<file path="config.mk">
export PLATFORM = asap7
export DESIGN_NAME = seq_multiplier
export DESIGN_NICKNAME = d
export VERILOG_FILES = /design/src/rtl/mult_pkg.sv /design/src/rtl/mult_step.sv /design/src/rtl/seq_multiplier.sv
export SDC_FILE = /design/constraint.sdc
export NUM_CORES = 1
export LEC_CHECK = 0
export BUFFER_PORTS_ARGS = -buffer_cell BUFx4_ASAP7_75t_R
export CAP_MARGIN = 10
export CORE_MARGIN = 1
export CORE_UTILIZATION = 61
export CORNER = WC
export CTS_CLUSTER_SIZE = 30
export DETAILED_ROUTE_END_ITERATION = 12
export PLACE_DENSITY_LB_ADDON = 0.15
export SYNTH_ARGS = -nofsm -noshare
export SYNTH_HDL_FRONTEND = slang
export SYNTH_SLANG_ARGS = --single-unit
</file>
<file path="constraint.sdc">
# times in ps, capacitances in fF
create_clock -name clk -period 840 [get_ports clk]
set_input_delay 210 -clock clk [delete_from_list [all_inputs] [get_ports clk]]
set_output_delay 210 -clock clk [all_outputs]
set_load 5 [all_outputs]
</file>
<file path="src/rtl/mult_pkg.sv">
// Shared types and bus function codes for the sequential multiplier.
package mult_pkg;
    typedef enum logic {IDLE, RUN} state_t;

    localparam logic [1:0] FN_LDM = 2'b00;
    localparam logic [1:0] FN_LDQ = 2'b01;
    localparam logic [1:0] FN_RDL = 2'b10;
    localparam logic [1:0] FN_RDH = 2'b11;
endpackage

</file>
<file path="src/rtl/mult_step.sv">
// One multiply iteration: unsigned shift-add (mode=0) or radix-2 Booth (mode=1).
module mult_step #(
    parameter int n = 8
) (
    input  logic         mode,
    input  logic [n:0]   a,
    input  logic [n-1:0] q,
    input  logic         q_1,
    input  logic         c,
    input  logic [n-1:0] mcap,
    output logic [n:0]   a_nxt,
    output logic [n-1:0] q_nxt,
    output logic         q_1_nxt,
    output logic         c_nxt
);
    logic [n:0] m_ext;
    logic [n:0] sum;

    always_comb begin
        m_ext   = {mcap[n-1], mcap};
        sum     = a;
        a_nxt   = a;
        q_nxt   = q;
        q_1_nxt = q[0];
        c_nxt   = 1'b0;
        if (mode) begin
            // A carries an extra sign bit so -2^(n-1) * -2^(n-1) stays representable
            case ({q[0], q_1})
                2'b01:   sum = a + m_ext;
                2'b10:   sum = a - m_ext;
                default: sum = a;
            endcase
            a_nxt = {sum[n], sum[n:1]};
        end else begin
            // sum[n] is the carry C; the shift drops it into A's top data bit
            sum   = q[0] ? ({1'b0, a[n-1:0]} + {1'b0, mcap}) : {c, a[n-1:0]};
            a_nxt = {1'b0, sum[n:1]};
        end
        q_nxt = {sum[0], q[n-1:1]};
    end
endmodule

</file>
<file path="src/rtl/seq_multiplier.sv">
// Sequential n x n multiplier with register bus and start/ready/done handshake.
module seq_multiplier
    import mult_pkg::*;
#(
    parameter int n = 8
) (
    input  logic         clk,
    input  logic         n_reset,
    input  logic [1:0]   func,
    input  logic         wr,
    input  logic [n-1:0] data_in,
    input  logic         rd,
    output logic [n-1:0] data_out,
    output logic         data_oe,
    input  logic         sgn,
    input  logic         start,
    output logic         ready,
    output logic         done
);
    localparam int CW = $clog2(n) + 1;

    state_t         state, state_nxt;
    logic [n-1:0]   m_reg, q_reg, mcap, aq, aq_nxt;
    logic [n:0]     a, a_nxt;
    logic           q_1, q_1_nxt, c, c_nxt, mode;
    logic [CW-1:0]  cnt;
    logic [2*n-1:0] p;
    logic           last;

    assign last = (cnt == CW'(1));

    mult_step #(.n(n)) u_step (
        .mode    (mode),
        .a       (a),
        .q       (aq),
        .q_1     (q_1),
        .c       (c),
        .mcap    (mcap),
        .a_nxt   (a_nxt),
        .q_nxt   (aq_nxt),
        .q_1_nxt (q_1_nxt),
        .c_nxt   (c_nxt)
    );

    always_ff @(posedge clk or negedge n_reset) begin
        if (!n_reset) state <= IDLE;
        else          state <= state_nxt;
    end

    always_comb begin
        state_nxt = state;
        case (state)
            IDLE:    if (start) state_nxt = RUN;
            RUN:     if (last)  state_nxt = IDLE;
            default: state_nxt = IDLE;
        endcase
    end

    always_ff @(posedge clk or negedge n_reset) begin
        if (!n_reset) begin
            m_reg <= '0;
            q_reg <= '0;
            mcap  <= '0;
            a     <= '0;
            aq    <= '0;
            q_1   <= 1'b0;
            c     <= 1'b0;
            mode  <= 1'b0;
            cnt   <= '0;
            p     <= '0;
            done  <= 1'b0;
        end else begin
            done <= 1'b0;
            if (state == IDLE) begin
                if (wr && func == FN_LDM) m_reg <= data_in;
                if (wr && func == FN_LDQ) q_reg <= data_in;
                // operands come from the pre-edge registers, so a same-cycle write is not seen
                if (start) begin
                    mode <= sgn;
                    a    <= '0;
                    aq   <= q_reg;
                    q_1  <= 1'b0;
                    c    <= 1'b0;
                    mcap <= m_reg;
                    cnt  <= CW'(n);
                end
            end else begin
                a   <= a_nxt;
                aq  <= aq_nxt;
                q_1 <= q_1_nxt;
                c   <= c_nxt;
                cnt <= cnt - CW'(1);
                if (last) begin
                    p    <= {a_nxt[n-1:0], aq_nxt};
                    done <= 1'b1;
                end
            end
        end
    end

    assign ready    = (state == IDLE);
    assign data_oe  = rd & func[1];
    assign data_out = !data_oe        ? '0 :
                      (func == FN_RDH) ? p[2*n-1:n] : p[n-1:0];
endmodule

</file>
**Yosys cells after proc, flatten, opt, wreduce, memory -nomap -nowiden**

Cells that the tools add are included.

- Eq/ne operators: 5
- Divide/modulo/power cells: 0
- Multiplexer cells: 20
- Shift operators: 0
- Multiply operators: 0
- $add $sub $neg: 4
- Magnitude comparators: 0
- Reduce and logical (&&, ||, !) cells: 8
- Bitwise gates (word level): 2

Operators by type and width:

| operator | number |
|---|---|
| two-way mux 9 bit | 4 |
| two-way mux 8 bit | 4 |
| case mux 9 bit (2 select lines) | 1 |
| adder 8 x 8 -> 9 bit | 1 |
| adder 9 bit | 1 |
| subtractor 9 bit | 1 |
| two-way mux 1 bit | 8 |
| two-way mux 4 bit | 2 |
| AND reduction 2 bit | 4 |
| == test 2 x 1 -> 1 bit, second input constant | 2 |
| == test 2 bit, second input constant | 2 |
| == test 4 x 1 -> 1 bit, second input constant | 1 |
| subtractor 4 x 1 -> 4 bit, second input constant | 1 |
| logical AND 1 bit | 2 |
| logical NOT 2 bit | 1 |
| case mux 1 bit (2 select lines) | 1 |
| nonzero test 2 bit | 1 |
| AND 1 bit | 1 |
| NOT 1 bit | 1 |

- Latch bits: 0
- Bits in read-only memories: 0
- Register bits: 66
- RAM bits: 0
- Memories kept: 0

**Logic depth before layout (Yosys ltp)**

Gate-level depths: netlist of run 1.

- Word-level depth: 4
- Mapped depth: 15
- Mapped depth without buffers: 14

**Modules after synthesis**

A second synthesis of run 1 with hierarchy kept.

- Cells, all modules: 466
- Area, all modules: 62.242 µm²

By module, submodules not included:

| module | instances | area an instance (µm²) | cells each | seq. area each (µm²) |
|---|---|---|---|---|
| seq_multiplier | 1 | 47.123 | 329 | 25.019 |
| mult_step | 1 | 15.119 | 137 | 0.000 |

**Least setup slack after synthesis of run 1**

Ideal clock, no wire load.

- Kind: register to register
- Start: reg mcap[1]
- End: reg a[6]
- Clock period less this slack: 697.6 ps
- Library setup time: 38.0 ps
- Data required time: 802.0 ps
- Buffers on the path: 0
- Stages on the path, launching flop included: 15
- Arrival time: 659.7 ps
- Setup slack: 142.4 ps
- Path through: DFFASRHQNx1 > INVx1 > FAx1 > MAJx2 > MAJx2 > INVx1 > FAx1 > INVx1 > FAx1 > FAx1 > XNOR2x2 > AND3x1 > AO221x1 > OR3x1 > OAI21x1

- Word-level cells in the longest chain between the ends: 4

RTL lines:

| element | line | source |
|---|---|---|
| start, declared | seq_multiplier.sv:23 | `logic [n-1:0] m_reg, q_reg, mcap, aq, aq_nxt;` |
| start signal, assigned | seq_multiplier.sv:84 | `mcap <= m_reg;` |
| subtractor 9 bit (tied with other cells) | mult_step.sv:30 | `2'b10: sum = a - m_ext;` |
| case mux 9 bit (2 select lines) / two-way mux 9 bit (equally long branches) | mult_step.sv:28, mult_step.sv:36 |  |
| two-way mux 9 bit (*) | mult_step.sv:26 | `if (mode) begin` |
| two-way mux 9 bit (*) | seq_multiplier.sv:74 | `if (state == IDLE) begin` |
| end signal, assigned | seq_multiplier.sv:88 | `a <= a_nxt;` |
| end, declared | seq_multiplier.sv:24 | `logic [n:0] a, a_nxt;` |

Every way passes the cells marked *; elsewhere a longest branch is shown, timed or not.
A chain may end at the register's enable or synchronous reset.

**Worst setup path after layout of run 1**

- Start: reg aq[0]
- End: reg a[6]

- Word-level cells in the longest chain between the ends: 4

RTL lines:

| element | line | source |
|---|---|---|
| start, declared | seq_multiplier.sv:23 |  |
| start signal, assigned | seq_multiplier.sv:81 | `aq <= q_reg;` |
| start signal, assigned | seq_multiplier.sv:89 | `aq <= aq_nxt;` |
| == test 2 bit / == test 2 x 1 -> 1 bit (equally long branches) | mult_step.sv:28 | `case ({q[0], q_1})` |
| case mux 9 bit (2 select lines) | mult_step.sv:28 |  |
| two-way mux 9 bit (*) | mult_step.sv:26 |  |
| two-way mux 9 bit (*) | seq_multiplier.sv:74 |  |

Marks and branches as above.

==> impl_metrics.py, run 1 <==
metrics = {
    "outcome": {
        "status": "complete, no violations",
    },
    "place": {
        "dp_hpwl_um": 753,
        "post_dp_cell_area_um2": 64.2,
        "dp_cells": 544,
        "port_buffers": 26,
        "routabilityCongestion": 0.584,
        "place_worst_setup_slack_ps": 104,
    },
    "power_and_ir_drop": {
        "clkPwrFrac_pct": 7.6,
        "power.density_nw_per_um2": 8830,
        "internal_power_uw": 339,
        "p_leak_nw": 588,
        "switchingPower_uw": 242,
        "peakVddDrop_v": 0.00289,
        "switching_share_pct": 41.6,
        "pwr-share-comb_pct": 61.9,
        "pwr-share-seq_pct": 30.5,
        "p_total_uw": 581,
    },
    "worst_setup_path": {
        "critical_path.startpoint": "aq[0]",
        "rr_worst_depth": 11,
        "worstSetupStartpointType": "flip-flop",
        "crit_type": "flip-flop to flip-flop",
        "critPathRequiredTime_ps": 903,
        "critPathSlowestCell": "DFFASRHQNx1",
        "endpoint_kind": "flip-flop",
        "max_stage_delay_ps": 122,
        "arrival_ps": 812,
        "timing.rr.end": "a[6]",
        "worst-path-max-fanout": 12,
        "rrSetupSlack_ps": 90,
        "crit_chain": "INVx1 > AO21x1 > XNOR2x2 > FAx1 > FAx1 > MAJx2 > MAJx2 > OA211x2 > AO21x1 > OR3x1 > OAI21x1",
        "regToRegStartpoint": "aq[0]",
        "endpoint": "a[6]",
    },
    "detailed_routing": {
        "wl_per_cell_um": 1.87,
        "topRoutingLayerUsed": "M5",
        "drtIter0Drc": 149,
        "post-route-drc-count": 0,
        "wl_m3_um": 553,
        "m2_length_um": 376,
        "wirelength_um": 1050,
        "drtPass1Iterations": 4,
        "vias": 3928,
        "antenna_left": 0,
        "vias_per_cell": 7.01,
        "wl_m4_um": 87,
    },
    "finish": {
        "syn_to_final_growth_pct": 10.5,
        "final_util_pct": 68.8,
        "regArea_um2": 24.6,
        "multi_input_area_um2": 30.0,
        "n_fill_cell": 488,
        "drive_gt1_share_pct": 30.7,
        "stdcell_count": 560,
        "num_antenna_cells": 0,
        "reg_top3": "p: 16 flops, a: 9 flops",
        "regMostFlops": "p",
        "nets": 506,
        "fin_area_um2": 65.8,
        "largest_reg_flops": 16,
    },
    "worst_hold_path": {
        "hp-class": "flip-flop to flip-flop",
    },
    "floorplanning": {
        "start_util_pct": 62.3,
        "die_y_um": 11.9,
        "floorplan.die_area_um2": 141,
        "coreArea_um2": 95.5,
        "die_w_um": 11.9,
        "row_count": 36,
        "pin_count": 27,
    },
    "logic_synthesis": {
        "synthTopCellsByArea": "DFFASRHQNx1 (41%), NAND2x1 (7.8%), OA21x2 (6.2%), OA211x2 (3.7%), XNOR2x2 (3.5%)",
        "synth_common_cells": "DFFASRHQNx1 (65), NAND2x1 (53), INVx1 (40)",
        "ys_seq_area_share_pct": 41.4,
        "synth_top_area_share_pct": 41.4,
        "synth.most_common_cell": "DFFASRHQNx1",
        "synth_area_per_cell_um2": 0.144,
        "synth_warnings": 1,
        "syn_area_um2": 59.5,
        "netlist_instances": 413,
        "synth_largest_area_cell": "DFFASRHQNx1",
        "ys_ff_latch": 65,
        "synth_ff_type": "DFFASRHQNx1",
        "async_reset_ff_share_pct": 100,
        "yosysUniqueCellTypes": 40,
    },
    "clock_network": {
        "cts_hold_buf": 0,
        "clk_path_buf_depth": 2,
        "path_clk_slew_ps": 58,
        "cts-resized-gates": 0,
        "tritoncts": "done",
        "root_buffer": "BUFx2",
        "numCtsBuffers": 9,
        "htree_levels": 3,
        "cts.sinks": 65,
        "insertion_delay_ps": 98,
        "postCtsSetupBuffers": 0,
    },
    "global_route": {
        "grt_pass1_wl_um": 1710,
        "grt_max_degree": 66,
        "grt.total_usage_pct": 9.55,
        "grt_pass1_vias": 3602,
        "overflow": 0,
    },
    "sta": {
        "whs_ps": 90.8,
        "slew_headroom_pct": 25.3,
        "worst_slew_pin_slew_ps": 239,
        "rsz0062_at_grt": "no",
        "finalSetupViolCount": 0,
        "hold_viol": 0,
        "fin_setup_tns_ps": 0,
        "min_period_over_period_pct": 89.2,
        "fmax_mhz": 1330,
        "maxSlewViolCount": 0,
        "layout_setup_ws_ps": 90.5,
        "finalClockSkew_ps": 11.1,
        "period_minus_slack_ps": 750,
    },
    "flow_run": {
        "cap_violations": 0,
    },
}
==> kinds of logic (layout without fill, tap and decap cells) <==
| kind of cell | after synthesis | after routing | synth area share [%] |
|---|---|---|---|
| other cells | 1 | 65 | 0.0735 |
| xor+xnor | 22 | 22 | 5.98 |
| simple gates | 112 | 112 | 17.0 |
| buf+inv | 74 | 85 | 8.16 |
| flops | 65 | 65 | 41.4 |
| fa+ha+maj | 17 | 17 | 4.61 |
| compound gates | 122 | 122 | 22.8 |
==> routing by layer <==
metal	vias to the layer above	track usage, %
M1	1447	-
M2	2230	21.8
M3	217	20.1
M4	34	2.44
M5	0	2.32
M6	0	0
M7	-	0
==> worst max-delay path: cells and delay by family, from the launching register on <==
family	cells	cell delay (ps)
and+or+nand+nor	1	51
DFF	1	122
AOI/OAI and AO/OA	4	155
buffers and inverters	1	73
xor gates and xnor gates	1	59
adders and majority gates	4	254
==> cell usage in the layout, fill, tap and decap left out, types with 14 or more instances in the layout <==
cell type	instances
AOI21x1	17
OR3x1	15
INVx1	40
AO21x1	20
OA21x2	36
OA211x2	19
OAI21x1	14
TIEHIx1	65
NAND2x1	53
DFFASRHQNx1	65
AND3x1	15
BUFx4	26
==> final cells by class <==
| cell class | instances | area share [%] |
|---|---|---|
| Tie cell | 65 | 4.32 |
| Clock buffer | 11 | 1.42 |
| Clock inverter | 5 | 0.998 |
| Tap cell | 72 | 3.19 |
| Inverter | 40 | 2.66 |
| Timing Repair Buffer | 29 | 4.37 |
| Multi-Input combinational cell | 273 | 45.6 |
| Sequential cell | 65 | 37.5 |
==> power groups by stage <==
stage                     clock network [mW]  registers, mW  logic (mW)
final                                 0.0439          0.177       0.360
after detailed placement                   0          0.179       0.357
after floorplan                            0          0.164       0.346
after global placement                     0          0.178       0.353
after CTS                             0.0440          0.177       0.358
after global routing                  0.0466          0.180       0.375
==> how the worst min path moves through the flow <==
stage / start / endpoint / cells after the start
after detailed placement: p[15] / p[15] / 1
after global placement: p[15] / p[15] / 1
after global routing: p[15] / p[15] / 1
final: aq[7] / p[6] / 2
after floorplan: p[15] / p[15] / 1
after CTS: aq[7] / p[6] / 2
(Power assumes the default switching activity.)
==> inputs of run 2 (changes only) <==
--- a/config.mk
+++ b/config.mk
@@ -8,11 +8,12 @@
 export BUFFER_PORTS_ARGS = -buffer_cell BUFx4_ASAP7_75t_R
 export CAP_MARGIN = 10
 export CORE_MARGIN = 1
-export CORE_UTILIZATION = 61
+export CORE_UTILIZATION = 60
 export CORNER = WC
 export CTS_CLUSTER_SIZE = 30
 export DETAILED_ROUTE_END_ITERATION = 12
 export PLACE_DENSITY_LB_ADDON = 0.15
+export SLEW_MARGIN = 30
 export SYNTH_ARGS = -nofsm -noshare
 export SYNTH_HDL_FRONTEND = slang
 export SYNTH_SLANG_ARGS = --single-unit
==> run 2 against run 1 <==
Critical path depth did not move. Non-clock buffer count up 7. Power up 0.99%. Flip-flop and latch count is the same. Critical path type unchanged. Cell area rose by 1.7%. Largest cell class unchanged. Largest power group unchanged.
==> impl_metrics.py, run 2 (synthesized netlist as in run 1, its figures left out) <==
metrics = {
    "outcome": {
        "status": "complete, no violations",
    },
    "worst_setup_path": {
        "critical_path_buf_inv_count": 1,
        "endpoint_kind": "flip-flop",
        "critPathRequiredTime_ps": 904,
        "timing.rr.end": "a[6]",
        "max_stage_delay_ps": 121,
        "regToRegStartpoint": "aq[0]",
        "worst-path-max-fanout": 12,
        "arrival_ps": 807,
        "rr_worst_depth": 11,
        "cpLargestDelayFamily": "adder cells",
        "rrSetupSlack_ps": 97,
        "crit_chain": "INVx1 > AO21x1 > XNOR2x2 > FAx1 > FAx1 > MAJx2 > MAJx2 > OA211x2 > AO21x1 > OR3x1 > OAI21x1",
        "critPathSlowestCell": "DFFASRHQNx1",
        "crit_type": "flip-flop to flip-flop",
        "worstSetupStartpointType": "flip-flop",
    },
    "finish": {
        "n_fill_cell": 518,
        "drive_gt1_share_pct": 31.7,
        "largest_reg_flops": 16,
        "layout_common_cells": "DFFASRHQNx1 (65), TIEHIx1 (65), NAND2x1 (53), INVx1 (40), OA21x2 (36)",
        "fin_area_um2": 66.9,
        "num_antenna_cells": 0,
        "regMostFlops": "p",
        "nets": 513,
        "syn_to_final_growth_pct": 12.4,
        "reg_top3": "p: 16 flops, a: 9 flops",
    },
    "global_route": {
        "grt.total_usage_pct": 9.51,
        "overflow": 0,
        "grt_pass1_vias": 3577,
        "grt_max_degree": 41,
        "grt_pass1_wl_um": 1720,
    },
    "sta": {
        "rsz0062_at_grt": "no",
        "fmax_mhz": 1350,
        "min_period_over_period_pct": 88.4,
        "slew_headroom_pct": 41.5,
        "layout_setup_ws_ps": 97.2,
        "maxSlewViolCount": 0,
        "worst_slew_pin_slew_ps": 187,
        "finalClockSkew_ps": 10.2,
        "period_minus_slack_ps": 743,
        "hold_viol": 0,
        "finalSetupViolCount": 0,
        "fin_setup_tns_ps": 0,
    },
    "detailed_routing": {
        "vias": 3954,
        "vias_per_cell": 6.97,
        "antenna_left": 0,
        "post-route-drc-count": 0,
        "drtIter0Drc": 130,
        "drtPass1Iterations": 4,
        "wirelength_um": 1040,
        "wl_per_cell_um": 1.84,
    },
    "clock_network": {
        "insertion_delay_ps": 96,
        "root_buffer": "BUFx2",
        "cts.sinks": 65,
        "postCtsSetupBuffers": 0,
        "numCtsBuffers": 9,
        "cts_hold_buf": 0,
        "htree_levels": 3,
        "path_clk_slew_ps": 56,
        "clk_path_buf_depth": 2,
        "tritoncts": "done",
        "cts-resized-gates": 0,
    },
    "floorplanning": {
        "row_count": 36,
        "floorplan.die_area_um2": 143,
        "start_util_pct": 61.9,
        "die_y_um": 12.0,
        "coreArea_um2": 96.1,
        "pin_count": 27,
        "die_w_um": 12.0,
    },
    "worst_hold_path": {
        "hold_path.startpoint": "p[15]",
        "hold_depth": 1,
        "min_to": "p[15]",
        "hp-class": "flip-flop to flip-flop",
    },
    "power_and_ir_drop": {
        "peakVddDrop_v": 0.00295,
        "power.density_nw_per_um2": 8770,
        "p_leak_nw": 620,
    },
    "flow_run": {
        "cap_violations": 0,
    },
    "place": {
        "place_worst_setup_slack_ps": 106,
        "port_buffers": 26,
        "routabilityCongestion": 0.571,
        "dp_hpwl_um": 784,
        "post_dp_cell_area_um2": 64.9,
    },
}
==> run 2: per-stage QoR <==
step,hold slack (ps),total power [mW],util (%),cells
4_1_cts,92.3,0.585,69.2,563
5_1_grt,93.0,0.609,69.6,567
3_5_place_dp,93.7,0.539,67.5,547
3_3_place_gp,92.5,0.531,66.7,543
2_1_floorplan,83.8,0.510,-,477
6_report,89.6,0.587,69.6,567
==> run 2: layout make-up <==
class	count	area, um2	area share, %
multi-input cells	273	30.0	44.8
clock buffers	13	1.31	1.96
well taps	72	2.10	3.14
repair buffers	36	4.01	6.00
clock inverters	3	0.248	0.371
flip-flops and latches	65	24.6	36.9
inverters	40	1.75	2.62
tie cells	65	2.84	4.25
==> run 2: routing by layer <==
layer	vias to the layer above	wire [um]	track usage, %
M5	0	26	2.47
M1	1461	-	-
M4	29	106	1.87
M3	230	537	20.0
M2	2234	374	22.2
M6	0	0	0
M7	-	0	0
==> run 2: how the worst max path moves through the flow <==
stage / end / startpoint / cells past startpoint
after floorplan: a[6] / mcap[1] / 14
after global placement: a[6] / mcap[0] / 14
after detailed placement: a[6] / aq[0] / 11
after CTS: a[6] / aq[0] / 11
after global routing: a[6] / mcap[0] / 14
final: a[6] / aq[0] / 11
==> run 2: power by group <==
group / switching (mW) / internal [mW]
registers: 0.0434 / 0.132
clock network: 0.0265 / 0.0217
logic: 0.170 / 0.193
total: 0.239 / 0.347
==> inputs of run 3 (changes only) <==
--- a/config.mk
+++ b/config.mk
@@ -7,6 +7,7 @@
 export LEC_CHECK = 0
 export BUFFER_PORTS_ARGS = -buffer_cell BUFx4_ASAP7_75t_R
 export CAP_MARGIN = 10
+export CORE_ASPECT_RATIO = 1.4
 export CORE_MARGIN = 1
 export CORE_UTILIZATION = 60
 export CORNER = WC
==> run 3 against run 2 <==
Via count fell by 0.78%. Core utilization is 0.53 points lower. Cell area is 0.39% higher. First-iteration DRC count decreased by 32%. Global-route usage increased by 0.18 points. Critical path type unchanged. Largest power group unchanged. Highest routed layer unchanged.
==> impl_metrics.py, run 3 (synthesized netlist as in run 1, its figures left out) <==
metrics = {
    "place": {
        "place_worst_setup_slack_ps": 106,
        "routabilityCongestion": 0.568,
        "dp_hpwl_um": 811,
        "port_buffers": 26,
        "dp_cells": 560,
        "post_dp_cell_area_um2": 65.2,
    },
    "clock_network": {
        "tritoncts": "done",
        "cts_hold_buf": 0,
        "postCtsSetupBuffers": 0,
        "clk_path_buf_depth": 2,
        "htree_levels": 3,
        "insertion_delay_ps": 91,
        "numCtsBuffers": 9,
        "cts.sinks": 65,
        "path_clk_slew_ps": 35,
        "root_buffer": "BUFx4",
        "cts-resized-gates": 0,
    },
    "worst_setup_path": {
        "critPathSlowestCell": "DFFASRHQNx1",
        "max_stage_delay_ps": 139,
        "worst-path-max-fanout": 9,
        "critPathRequiredTime_ps": 898,
        "worstSetupStartpointType": "flip-flop",
        "cpLargestDelayFamily": "adder cells",
        "endpoint_kind": "flip-flop",
        "critical_path_buf_inv_count": 2,
        "rrSetupSlack_ps": 101,
        "crit_top_cell": "FAx1",
        "regToRegStartpoint": "mcap[0]",
        "timing.rr.end": "p[14]",
        "arrival_ps": 798,
        "rr_worst_depth": 14,
        "crit_chain": "NOR2x1 > FAx1 > MAJx2 > MAJx2 > INVx1 > FAx1 > INVx1 > FAx1 > FAx1 > XNOR2x2 > AND3x1 > AO221x1 > OR3x1 > AOI21x1",
        "crit_type": "flip-flop to flip-flop",
    },
    "floorplanning": {
        "die_w_um": 10.4,
        "floorplan.die_area_um2": 144,
        "row_count": 43,
        "start_util_pct": 61.2,
        "die_y_um": 13.8,
        "coreArea_um2": 97.2,
        "pin_count": 27,
    },
    "power_and_ir_drop": {
        "pwr-share-seq_pct": 30.2,
        "p_leak_nw": 615,
        "internal_power_uw": 347,
        "clkPwrFrac_pct": 8.1,
        "power.density_nw_per_um2": 8750,
        "pwr-share-comb_pct": 61.6,
        "peakVddDrop_v": 0.00315,
        "switching_share_pct": 40.9,
        "p_total_uw": 587,
        "switchingPower_uw": 240,
    },
    "worst_hold_path": {
        "hold_path.startpoint": "aq[0]",
        "min_to": "q_1",
        "hold_depth": 1,
        "hp-class": "flip-flop to flip-flop",
    },
    "detailed_routing": {
        "post-route-drc-count": 0,
        "wl_per_cell_um": 1.88,
        "vias": 3923,
        "wl_m4_um": 79,
        "wl_m3_um": 619,
        "m2_length_um": 360,
        "antenna_left": 0,
        "drtIter0Drc": 89,
        "wirelength_um": 1090,
        "drtPass1Iterations": 4,
        "vias_per_cell": 6.76,
    },
    "sta": {
        "worst_slew_pin_slew_ps": 200,
        "period_minus_slack_ps": 739,
        "layout_setup_ws_ps": 101,
        "rsz0062_at_grt": "no",
        "maxSlewViolCount": 0,
        "fin_setup_tns_ps": 0,
        "finalClockSkew_ps": 6.71,
        "min_period_over_period_pct": 88.0,
        "finalSetupViolCount": 0,
        "fmax_mhz": 1350,
        "hold_viol": 0,
        "whs_ps": 89.8,
        "slew_headroom_pct": 37.3,
    },
    "finish": {
        "largest_reg_flops": 16,
        "fin_area_um2": 67.1,
        "layout_common_cells": "DFFASRHQNx1 (65), TIEHIx1 (65), NAND2x1 (53), INVx1 (40), OA21x2 (36)",
        "stdcell_count": 580,
        "syn_to_final_growth_pct": 12.8,
        "reg_top3": "p: 16 flops, a: 9 flops",
        "drive_gt1_share_pct": 31.6,
        "num_antenna_cells": 0,
        "nets": 512,
        "regMostFlops": "p",
        "final_util_pct": 69.1,
    },
    "flow_run": {
        "cap_violations": 0,
    },
    "global_route": {
        "grt_pass1_vias": 3765,
        "overflow": 0,
        "grt_max_degree": 41,
        "grt.total_usage_pct": 9.69,
        "grt_pass1_wl_um": 1790,
    },
    "outcome": {
        "status": "complete, no violations",
    },
}
-- run 3: changes by cell type in the layout (fill, tap and decap cells not counted), sizes merged --
| cell | change |
|---|---|
| INV | -1 |
-- run 3: cell type report --
type	count	area, um2
clock buffer	14	1.39
clock inverter	2	0.160
fill	536	30.0
inverter	40	1.75
multi-input combinational	273	30.0
sequential	65	24.6
tap	86	2.51
tie	65	2.84
timing repair buffer	35	3.88
-- run 3: worst max path at each step --
stage / endpoint / from / slack (ps) / cells after the start
after CTS: a[6] / mcap[1] / 104 / 14
after global routing: a[6] / mcap[1] / 69 / 14
after detailed placement: a[6] / mcap[1] / 106 / 14
final: p[14] / mcap[0] / 101 / 14
after floorplan: a[6] / mcap[1] / 142 / 14
after global placement: a[6] / aq[0] / 122 / 11
-- run 3: power by group through the flow --
stage	combinational (mW)	clock, mW	sequential, mW
6_report	0.362	0.0478	0.178
4_1_cts	0.360	0.0483	0.177
2_1_floorplan	0.346	0	0.164
5_1_grt	0.377	0.0505	0.181
3_5_place_dp	0.360	0	0.179
3_3_place_gp	0.354	0	0.178
-- run 3: metal layers --
| layer | vias to the layer above | part of all wire, % | track usage, % |
|---|---|---|---|
| M7 | - | 0 | 0 |
| M2 | 2227 | 33 | 19.7 |
| M5 | 0 | 2.8 | 2.76 |
| M1 | 1459 | - | - |
| M6 | 0 | 0 | 0 |
| M3 | 200 | 57 | 21.9 |
| M4 | 37 | 7.3 | 2.55 |
